[src/rtl/serial_mag_comp_pkg.sv]
// Shared types and constants for the nibble-serial magnitude comparator.
package serial_mag_comp_pkg;

    localparam int unsigned NIBBLE_W = 4;

    typedef enum logic [1:0] {
        IDLE,
        RUN,
        DONE
    } state_e;

    // Sticky decision: set on the first unequal nibble, then frozen.
    typedef enum logic [1:0] {
        DecNone,
        DecGt,
        DecLt
    } dec_e;

endpackage

[src/rtl/nib_cmp4.sv]
// Combinational 4-bit unsigned magnitude compare; exactly one output is high.
module nib_cmp4
    import serial_mag_comp_pkg::*;
(
    input  logic [NIBBLE_W-1:0] a_i,
    input  logic [NIBBLE_W-1:0] b_i,
    output logic                eq_o,
    output logic                gt_o,
    output logic                lt_o
);

    assign eq_o = (a_i == b_i);
    assign gt_o = (a_i > b_i);
    assign lt_o = (a_i < b_i);

endmodule

[src/rtl/serial_mag_comp.sv]
// Nibble-serial unsigned compare, MSB nibble first, with sticky decision.
// Define SERIAL_MAG_COMP_EARLY_EXIT_EN to finish right after the first unequal nibble.
module serial_mag_comp
    import serial_mag_comp_pkg::*;
#(
    parameter int unsigned WIDTH = 16
) (
    input  logic             clk,
    input  logic             rst,
    input  logic             start,
    input  logic [WIDTH-1:0] a,
    input  logic [WIDTH-1:0] b,
    output logic             busy,
    output logic             done,
    output logic             aeb,
    output logic             agb,
    output logic             alb
);

    localparam int unsigned NIB  = WIDTH / NIBBLE_W;
    localparam int unsigned IdxW = (NIB > 1) ? $clog2(NIB) : 1;

    state_e           state_q, state_d;
    logic [IdxW-1:0]  idx_q, idx_d;
    logic [WIDTH-1:0] a_q, a_d;
    logic [WIDTH-1:0] b_q, b_d;
    dec_e             dec_q, dec_d;
    // {aeb, agb, alb}
    logic [2:0]       res_q, res_d;

    logic [NIB-1:0][NIBBLE_W-1:0] a_nib, b_nib;
    logic [NIBBLE_W-1:0]          nib_a, nib_b;
    logic                         cmp_eq, cmp_gt, cmp_lt;
    logic                         run_exit;

    assign a_nib = a_q;
    assign b_nib = b_q;
    assign nib_a = a_nib[idx_q];
    assign nib_b = b_nib[idx_q];

    nib_cmp4 u_nib_cmp4 (
        .a_i  (nib_a),
        .b_i  (nib_b),
        .eq_o (cmp_eq),
        .gt_o (cmp_gt),
        .lt_o (cmp_lt)
    );

    always_comb begin
        state_d  = state_q;
        idx_d    = idx_q;
        a_d      = a_q;
        b_d      = b_q;
        dec_d    = dec_q;
        res_d    = res_q;
        run_exit = 1'b0;

        unique case (state_q)
            IDLE, DONE: begin
                state_d = IDLE;
                if (start) begin
                    state_d = RUN;
                    a_d     = a;
                    b_d     = b;
                    idx_d   = IdxW'(NIB - 1);
                    dec_d   = DecNone;
                end
            end
            RUN: begin
                if (dec_q == DecNone && !cmp_eq) begin
                    if (cmp_gt) begin
                        dec_d = DecGt;
                    end else if (cmp_lt) begin
                        dec_d = DecLt;
                    end
                end
`ifdef SERIAL_MAG_COMP_EARLY_EXIT_EN
                run_exit = (idx_q == '0) || (dec_d != DecNone);
`else
                run_exit = (idx_q == '0);
`endif
                if (run_exit) begin
                    state_d = DONE;
                    unique case (dec_d)
                        DecGt:   res_d = 3'b010;
                        DecLt:   res_d = 3'b001;
                        default: res_d = 3'b100;
                    endcase
                end else begin
                    idx_d = idx_q - 1'b1;
                end
            end
            default: state_d = IDLE;
        endcase
    end

    always_ff @(posedge clk) begin
        if (rst) begin
            state_q <= IDLE;
            idx_q   <= '0;
            a_q     <= '0;
            b_q     <= '0;
            dec_q   <= DecNone;
            res_q   <= '0;
        end else begin
            state_q <= state_d;
            idx_q   <= idx_d;
            a_q     <= a_d;
            b_q     <= b_d;
            dec_q   <= dec_d;
            res_q   <= res_d;
        end
    end

    assign busy = (state_q == RUN);
    assign done = (state_q == DONE);
    assign aeb  = res_q[2];
    assign agb  = res_q[1];
    assign alb  = res_q[0];

endmodule
[config.mk]
export PLATFORM = asap7
export DESIGN_NAME = serial_mag_comp
export DESIGN_NICKNAME = d
export VERILOG_FILES = /design/src/rtl/serial_mag_comp_pkg.sv /design/src/rtl/nib_cmp4.sv /design/src/rtl/serial_mag_comp.sv
export SDC_FILE = /design/constraint.sdc
export NUM_CORES = 1
export LEC_CHECK = 0
export ABC_AREA = 1
export BUFFER_PORTS_ARGS = -buffer_cell BUFx2_ASAP7_75t_R
export CAP_MARGIN = 40
export CORE_ASPECT_RATIO = 0.5
export CORE_MARGIN = 1
export CORE_UTILIZATION = 30
export CORNER = TC
export CTS_CLUSTER_DIAMETER = 25
export CTS_CLUSTER_SIZE = 12
export DETAILED_ROUTE_END_ITERATION = 8
export GPL_TIMING_DRIVEN = 1
export PLACE_DENSITY_LB_ADDON = 0.15
export SYNTH_ARGS = -nofsm -noshare
export SYNTH_HDL_FRONTEND = slang
export SYNTH_SLANG_ARGS = --single-unit
[constraint.sdc]
# times in ps, capacitances in fF
create_clock -name clk -period 390 [get_ports clk]
set_clock_uncertainty 20 [all_clocks]
set_input_delay 39 -clock clk [delete_from_list [all_inputs] [get_ports clk]]
set_output_delay 39 -clock clk [all_outputs]
set_load 1 [all_outputs]
==> results.yml, run 1 <==
setup_path:
  crit_arrival_ps: 370
  critPathMostFrequentCell: "NOR2x1"
  cp-start-kind: "register"
  critical_path_class: "register to register"
  cp_cell_sequence: "BUFx3 > OAI21x1 > NOR2x1 > NOR2x1 > XOR2x2 > NOR2x1 > AOI21x1 > NAND2x1 > OA21x2 > NAND2x1 > AOI21x1"
  r2r_start: "idx_q[0]$_SDFFE_PP0P_"
  path_delay_family: "compound AO/OA/AOI/OAI gates"
  path_depth: 11
  r2r_slack_ps: 45
  cp_num_buf_inv: 1
  max_stage_delay_ps: 66
  critPathRequiredTime_ps: 415
  end_kind: "register"
  slowest_stage: "DFFHQNx1"
  crit_end: "res_q[2]$_SDFFE_PP0P_"
  worstSetupStartpoint: "idx_q[0]$_SDFFE_PP0P_"
  r2r-end: "res_q[2]$_SDFFE_PP0P_"
  crit_fanout: 19
  worst_r2r_path_depth: 11
clock_tree:
  ctsRootBufferMaster: "BUFx4"
  clk_latency_ps: 57
  clockBufferDepth: 2
  path_clk_slew_ps: 25
  cts_htree_levels: 2
  cts_tree: "done"
  clkSinkCount: 41
  cts_inserted_buffers: 5
  post_cts_resized: 0
drt:
  m2_length_um: 280
  drtIter0Drc: 67
  via_per_inst: 6.17
  firstDrtPassIters: 2
  dr_wl_m3_um: 231
  drc_errors: 0
  vias: 2184
  post_drt_wl_per_cell_um: 1.64
  ant_nets: 0
  wl_m4_um: 35
  wl_um: 580
synthesis:
  yosys_warnings: 1
  synth_area_leaders: "DFFHQNx1 39%, OA211x2 12%, NAND2x1 12%"
  syn_inst: 232
  avgSynthCellArea_um2: 0.133
  synth_fp_nets: 267
  synth_top_area_share_pct: 38.8
  ys_ff_latch: 41
  synth_top_cell_by_area: "DFFHQNx1"
  synth_cell_types: 24
  ys_seq_area_share_pct: 38.8
  synthesis.area_um2: 30.8
global_routing:
  grt_pass1_vias: 2140
  overflow: 0
  grt_pass1_wl_um: 950
  track_usage_pct: 4.99
  grt_max_degree: 58
layout:
  layout-drive-gt1-share_pct: 43.4
  area_delta_synth_final_pct: 22.1
  utilization_pct: 37.5
  fin_area_um2: 37.6
  fin_cells: 354
  nets: 337
  antenna_cells: 0
  num-fill-cells: 500
timing:
  fmax_mhz: 2900
  period_share_pct: 88.3
  tns_ps: 0
  finalSetupViolCount: 0
  max_slew_margin_pct: 37.7
  fin_crit_ps: 345
  hold_violations: 0
  rsz0062_at_grt: "no"
  worst_pin_slew_ps: 199
  hold_slack_ps: 7.17
  drv_slew: 0
place:
  dp_hpwl_um: 427
  dpl_cell_area_um2: 34.0
  placed_cells: 312
  gp_congestion: 0.534
  io_buffers: 39
die:
  fp-row-count: 26
  die_h_um: 9.17
  initial_core_util_pct: 30.7
  num_io_pins: 40
  coreArea_um2: 100
  die-area_um2: 150
  die_w_um: 16.3
power_and_ir_drop:
  irDropWorstVdd_v: 0.00190
  power_leakage_nw: 29.5
  p_per_area_nw_per_um2: 8970
job:
  cap_violations: 0
hold_path:
  worstHoldPathType: "input pin to register"
status:
  status: "completed"
[worst min path at each step]
stage / startpoint / to / slack (ps) / cells after the start
6_report: start / idx_q[1]$_SDFFE_PP0P_ / 7 / 3
3_5_place_dp: res_q[1]$_SDFFE_PP0P_ / res_q[1]$_SDFFE_PP0P_ / 39 / 1
3_3_place_gp: res_q[1]$_SDFFE_PP0P_ / res_q[1]$_SDFFE_PP0P_ / 41 / 1
2_1_floorplan: res_q[1]$_SDFFE_PP0P_ / res_q[1]$_SDFFE_PP0P_ / 37 / 1
5_1_grt: a[15] / a_nib[15]$_SDFFE_PP0P_ / 4 / 3
4_1_cts: start / idx_q[1]$_SDFFE_PP0P_ / 6 / 3
[layer usage]
layer  up-vias  share of wire [%]  GRT usage, %
M1         916                  -             -
M2        1167                 48          12.2
M3          72                 40          8.04
M4          29                6.0          2.01
M5           0                5.5          2.43
M6           0                  0             0
M7           -                  0             0
[kinds of logic (layout without fill, tap and decap cells)]
group	after synthesis	count (layout)	synth area share [%]
buf+inv	29	99	7.38
xor+xnor	2	2	1.09
flops	41	41	38.8
compound gates	71	71	26.9
simple gates	89	89	25.9
[worst reg2reg max path: cells and delay by family (launching register included)]
family          cells  stage delay [ps]
buf+inv             1               49
simple gates        5               81
flops               1               66
xor+xnor            1               32
compound gates      4               85
[stage by stage]
step / setup WS (ps) / total power, mW
global route: 35.1 / 0.349
global placement: 49.6 / 0.242
CTS: 45.1 / 0.341
floorplan: 69.7 / 0.232
detailed placement: 43.8 / 0.243
finish: 45.5 / 0.338
[report_power, final]
part | switching (mW) | internal (mW)
logic | 0.0523 | 0.0436
clock network | 0.0414 | 0.0534
registers | 0.00960 | 0.137
total | 0.103 | 0.234
[flip-flops by register name, indices dropped and copies added (netlist names)]
| name | cells |
|---|---|
| idx_q | 2 |
| dec_q | 2 |
| state_q | 2 |
| res_q | 3 |
| b_nib | 16 |
| a_nib | 16 |
[synthesized netlist by cell type, drive strengths merged]
library cell,n
NAND2,42
DFFHQN,41
NOR2,40
OA211,32
OAI21,19
BUF,15
INV,14
AOI21,7
AND2,4
AO21,4
OA21,4
OAI22,4
AND3,1
AND4,1
AOI211,1
NOR3,1
XNOR2,1
XOR2,1
[cell type report]
class / count / area, um2 / area share [%]
clock buffer: 7 / 1.06 / 2.83
inverter: 14 / 0.700 / 1.86
multi-input combinational: 162 / 16.6 / 44.1
sequential: 41 / 12.0 / 31.8
tap: 52 / 1.52 / 4.03
timing repair buffer: 78 / 5.80 / 15.4
[cells in the final DEF (no fill, tap or decap), types with 5 or more instances in the layout]
| cell type | instances |
|---|---|
| NOR2x1 | 38 |
| INVx1 | 11 |
| BUFx2 | 74 |
| BUFx4 | 5 |
| OA211x2 | 32 |
| AOI21x1 | 7 |
| NAND2x1 | 42 |
| OAI21x1 | 19 |
| DFFHQNx1 | 41 |
[timing repair]
| item | CTS | global route |
|---|---|---|
| hold endpoints to repair | 38 | 0 |
| endpoints found under the setup margin | 0 | 0 |
| setup buffers | 0 | 0 |
| hold buffers | 35 | 0 |
Power figures use the tool's default switching activity.
==> run 2: changes to the inputs <==
- CORE_ASPECT_RATIO: 0.5 -> 0.6
==> run 2 against run 1 <==
Final cell count up 0.85%; combinational power down 0.4%; largest cell class unchanged; core utilization up 0.54 points; setup slack better by 1.9 ps; critical path depth unchanged; hold slack worse by 0.19 ps.
==> results.yml, run 2 (synthesis results as in run 1) <==
clock_tree:
  path_clk_slew_ps: 25
  cts_htree_levels: 2
  ctsRootBufferMaster: "BUFx4"
  clockBufferDepth: 2
  cts_inserted_buffers: 5
  post_cts_resized: 0
  clkSinkCount: 41
  clk_latency_ps: 57
  cts_tree: "done"
hold_path:
  hold_start: "a[1]"
  worstHoldPathType: "input pin to register"
power_and_ir_drop:
  seq_power_share_pct: 46.2
  clockPowerShare_pct: 23.9
  p_int_mw: 0.216
  p_switching_mw: 0.103
  p_per_area_nw_per_um2: 8520
  power_leakage_nw: 28.9
  irDropWorstVdd_v: 0.00206
  p_comb_share_pct: 30.0
  switching_share_pct: 32.2
setup_path:
  crit_arrival_ps: 367
  end_kind: "register"
  path_delay_family: "compound AO/OA/AOI/OAI gates"
  cp_cell_sequence: "BUFx3 > OAI21x1 > NOR2x1 > NOR2x1 > XOR2x2 > NOR2x1 > AOI21x1 > AOI21x1 > AOI21x1 > NAND2x1 > AOI21x1"
  r2r_start: "idx_q[0]$_SDFFE_PP0P_"
  cp_num_buf_inv: 1
  cp-start-kind: "register"
  worstSetupStartpoint: "idx_q[0]$_SDFFE_PP0P_"
  max_stage_delay_ps: 67
  critPathRequiredTime_ps: 414
  crit_fanout: 19
  critPathMostFrequentCell: "AOI21x1"
  slowest_stage: "DFFHQNx1"
  critical_path_class: "register to register"
layout:
  layout-drive-gt1-share_pct: 43.2
  area_delta_synth_final_pct: 21.3
  final_common_cell: "BUFx2"
  antenna_cells: 0
  nets: 336
  utilization_pct: 38.0
  final_cell_mix: "74 x BUFx2, 42 x NAND2x1, 41 x DFFHQNx1, 38 x NOR2x1, 32 x OA211x2"
timing:
  period_share_pct: 87.8
  max_slew_margin_pct: 37.9
  fin_crit_ps: 343
  rsz0062_at_grt: "no"
  drv_slew: 0
  finalSetupViolCount: 0
  tns_ps: 0
  hold_violations: 0
  worst_pin_slew_ps: 199
  fmax_mhz: 2920
die:
  num_io_pins: 40
  fp-row-count: 28
  initial_core_util_pct: 31.3
  coreArea_um2: 98.4
  die_w_um: 15.1
  die-area_um2: 149
  die_h_um: 9.85
drt:
  drc_errors: 0
  firstDrtPassIters: 2
  drtIter0Drc: 36
  post_drt_wl_per_cell_um: 1.62
  via_per_inst: 6.10
  vias: 2179
  wl_um: 579
  ant_nets: 0
global_routing:
  grt_pass1_vias: 2176
  grt_pass1_wl_um: 996
  track_usage_pct: 5.27
  grt_max_degree: 54
  overflow: 0
place:
  dp_hpwl_um: 419
  io_buffers: 39
  gp_congestion: 0.499
job:
  cap_violations: 0
status:
  status: "completed"
-- run 2: power by group through the flow --
stage	Sequential (mW)	Combinational (mW)	Clock, mW
2_1_floorplan	0.151	0.0813	0
3_3_place_gp	0.152	0.0898	0
3_5_place_dp	0.152	0.0904	0
4_1_cts	0.147	0.0965	0.0780
5_1_grt	0.148	0.101	0.0818
6_report	0.147	0.0955	0.0760
-- run 2: layer usage --
layer | vias to the layer above | GRT usage, % | routed length, um
M1 | 913 | - | -
M2 | 1154 | 13.2 | 285
M3 | 84 | 8.38 | 229
M4 | 28 | 2.58 | 43
M5 | 0 | 1.80 | 21
M6 | 0 | 0 | 0
M7 | - | 0 | 0
-- run 2: worst paths after layout --
path / to / slack [ps] / cells after the start
setup / recovery: res_q[2]$_SDFFE_PP0P_ / 47 / 11
hold reg to reg: res_q[1]$_SDFFE_PP0P_ / 38 / 1
hold / removal: a_nib[1]$_SDFFE_PP0P_ / 7 / 3
setup reg to reg: res_q[2]$_SDFFE_PP0P_ / 47 / 11
-- run 2: what timing repair did --
action,4_1_cts,5_1_grt
hold endpoints to repair,38,0
hold buffers,35,0
setup buffers,0,0
-- run 2: through the flow --
stage | setup WS [ps] | power, mW | std cells | instance area, um2 | hold WS [ps]
floorplan | 69.7 | 0.232 | 232 | 30.8 | 36.6
global placement | 50.3 | 0.242 | 315 | 34.1 | 40.7
detailed placement | 43.1 | 0.243 | 315 | 34.1 | 38.8
CTS | 44.9 | 0.322 | 357 | 37.4 | 5.66
global route | 32.0 | 0.331 | 357 | 37.4 | 3.54
finish | 47.4 | 0.319 | 357 | 37.4 | 6.98
-- run 2: layout make-up --
type / instances / area [um2]
Fill cell: 504 / 61.0
Multi-Input combinational cell: 162 / 16.6
Sequential cell: 41 / 12.0
Tap cell: 56 / 1.63
Clock buffer: 6 / 0.714
Timing Repair Buffer: 77 / 5.72
Clock inverter: 1 / 0.0729
Inverter: 14 / 0.700
-- run 2: worst reg2reg max path: cells and delay by family (launching register included) --
kind            cells  stage delay (ps)
xor+xnor            1               38
buf+inv             1               52
compound gates      5               91
flops               1               67
simple gates        4               63
==> run 3: changes to the inputs <==
- PLACE_DENSITY_LB_ADDON: 0.15 -> default
==> run 3 against run 2 <==
Non-clock buffer count stayed put; combinational power about the same; via count up 0.87%; power decreased by 1.6%; sequential cell count is the same; register-to-register slack worse by 11 ps; critical path depth is the same; highest routed layer unchanged; largest power group unchanged; core utilization barely moved; wire length is 2.8% higher; maximum frequency down 3.2%; final cell count stayed put; global-route usage fell by 0.13 points; critical endpoint unchanged.
==> results.yml, run 3 (synthesis results as in run 1) <==
layout:
  regArea_um2: 12.0
  multi_input_area_um2: 16.6
  num-fill-cells: 513
  area_delta_synth_final_pct: 21.2
  fin_area_um2: 37.4
  utilization_pct: 38.0
  nets: 336
  antenna_cells: 0
  layout-drive-gt1-share_pct: 43.2
  final_cell_mix: "75 x BUFx2, 42 x NAND2x1, 41 x DFFHQNx1, 38 x NOR2x1, 32 x OA211x2"
  final_common_cell: "BUFx2"
clock_tree:
  cts_tree: "done"
  cts_inserted_buffers: 5
  path_clk_slew_ps: 24
  ctsRootBufferMaster: "BUFx4"
  clk_latency_ps: 57
  clockBufferDepth: 2
  cts_htree_levels: 2
  clkSinkCount: 41
  postCtsSetupRepairBufs: 0
global_routing:
  track_usage_pct: 5.14
  grt_max_degree: 47
  grt_pass1_wl_um: 965
  grt_pass1_vias: 2119
  overflow: 0
drt:
  via_per_inst: 6.16
  post_drt_wl_per_cell_um: 1.67
  drtIter0Drc: 38
  drc_errors: 0
  ant_nets: 0
  vias: 2198
  wl_um: 595
  firstDrtPassIters: 2
timing:
  fin_crit_ps: 354
  period_share_pct: 90.8
  max_slew_margin_pct: 38.5
  finalSetupViolCount: 0
  hold_violations: 0
  worst_pin_slew_ps: 197
  fmax_mhz: 2820
  drv_slew: 0
  rsz0062_at_grt: "no"
  tns_ps: 0
power_and_ir_drop:
  irDropWorstVdd_v: 0.00215
  power_leakage_nw: 28.8
  p_per_area_nw_per_um2: 8390
die:
  die-area_um2: 149
  die_h_um: 9.85
  die_w_um: 15.1
  initial_core_util_pct: 31.3
  fp-row-count: 28
  num_io_pins: 40
  coreArea_um2: 98.4
hold_path:
  worstHoldPathType: "input pin to register"
  whs_path_depth: 3
setup_path:
  crit_fanout: 9
  crit_arrival_ps: 379
  cp-start-kind: "register"
  critical_path_class: "register to register"
  max_stage_delay_ps: 87
  critPathRequiredTime_ps: 415
  slowest_stage: "DFFHQNx1"
  end_kind: "register"
  worst_r2r_path_depth: 11
  critPathMostFrequentCell: "AOI21x1"
  cp_cell_sequence: "INVx3 > OAI21x1 > NOR2x1 > NOR2x1 > XOR2x2 > NOR2x1 > AOI21x1 > AOI21x1 > AOI21x1 > NAND2x1 > AOI21x1"
place:
  gp_congestion: 0.513
  dp_hpwl_um: 421
  io_buffers: 39
  dpl_cell_area_um2: 34.1
job:
  cap_violations: 0
status:
  status: "completed"
[run 3: changes by cell type in the layout (fill, tap and decap cells not counted)]
cell and delta:
INVx3 -1, BUFx6f -1, BUFx4f +1, BUFx2 +1
[run 3: per-layer routing]
metal | track usage (%) | wire length (um)
M2 | 12.7 | 290
M3 | 8.38 | 238
M4 | 2.55 | 44
M5 | 1.72 | 22
M6 | 0 | 0
M7 | 0 | 0
[run 3: worst paths after layout]
check	from	endpoint	slack, ps
worst min register to register	res_q[1]$_SDFFE_PP0P_	res_q[1]$_SDFFE_PP0P_	40
worst min-delay path	start	idx_q[1]$_SDFFE_PP0P_	6
worst max-delay path	idx_q[1]$_SDFFE_PP0P_	res_q[2]$_SDFFE_PP0P_	36
worst max register to register	idx_q[1]$_SDFFE_PP0P_	res_q[2]$_SDFFE_PP0P_	36
[run 3: final cells by class]
class / instances / area share (%)
flip-flops and latches: 41 / 32.0
repair buffers: 77 / 15.5
inverters: 14 / 1.87
well taps: 56 / 4.37
multi-input cells: 162 / 44.4
clock buffers: 7 / 1.87
[run 3: what timing repair did]
item                      CTS  global route
hold endpoints to repair   38             0
resized for setup           0             0
hold buffers               35             0
[run 3: per-stage QoR]
| stage | worst slack (ps) | instances | hold WS [ps] | total power [mW] |
|---|---|---|---|---|
| global placement | 42.9 | 315 | 41.1 | 0.242 |
| CTS | 35.3 | 357 | 5.77 | 0.316 |
| detailed placement | 34.0 | 315 | 40.8 | 0.243 |
| finish | 36.0 | 357 | 6.25 | 0.314 |
| global route | 20.4 | 357 | 4.43 | 0.325 |
| floorplan | 69.7 | 232 | 36.6 | 0.232 |
[run 3: report_power, final]
part           switching [mW]  leakage, nW  internal (mW)  total [mW]
registers              0.0103         9.27          0.138       0.148
clock network          0.0400        0.801         0.0305      0.0705
logic                  0.0517         18.8         0.0435      0.0952
[run 3: critical path, delay by kind of cell, from the launching register on]
family,cells,cell delay (ps)
AOI/OAI and AO/OA,5,91
xor gates and xnor gates,1,38
buffers and inverters,1,43
DFF,1,87
and+or+nand+nor,4,61
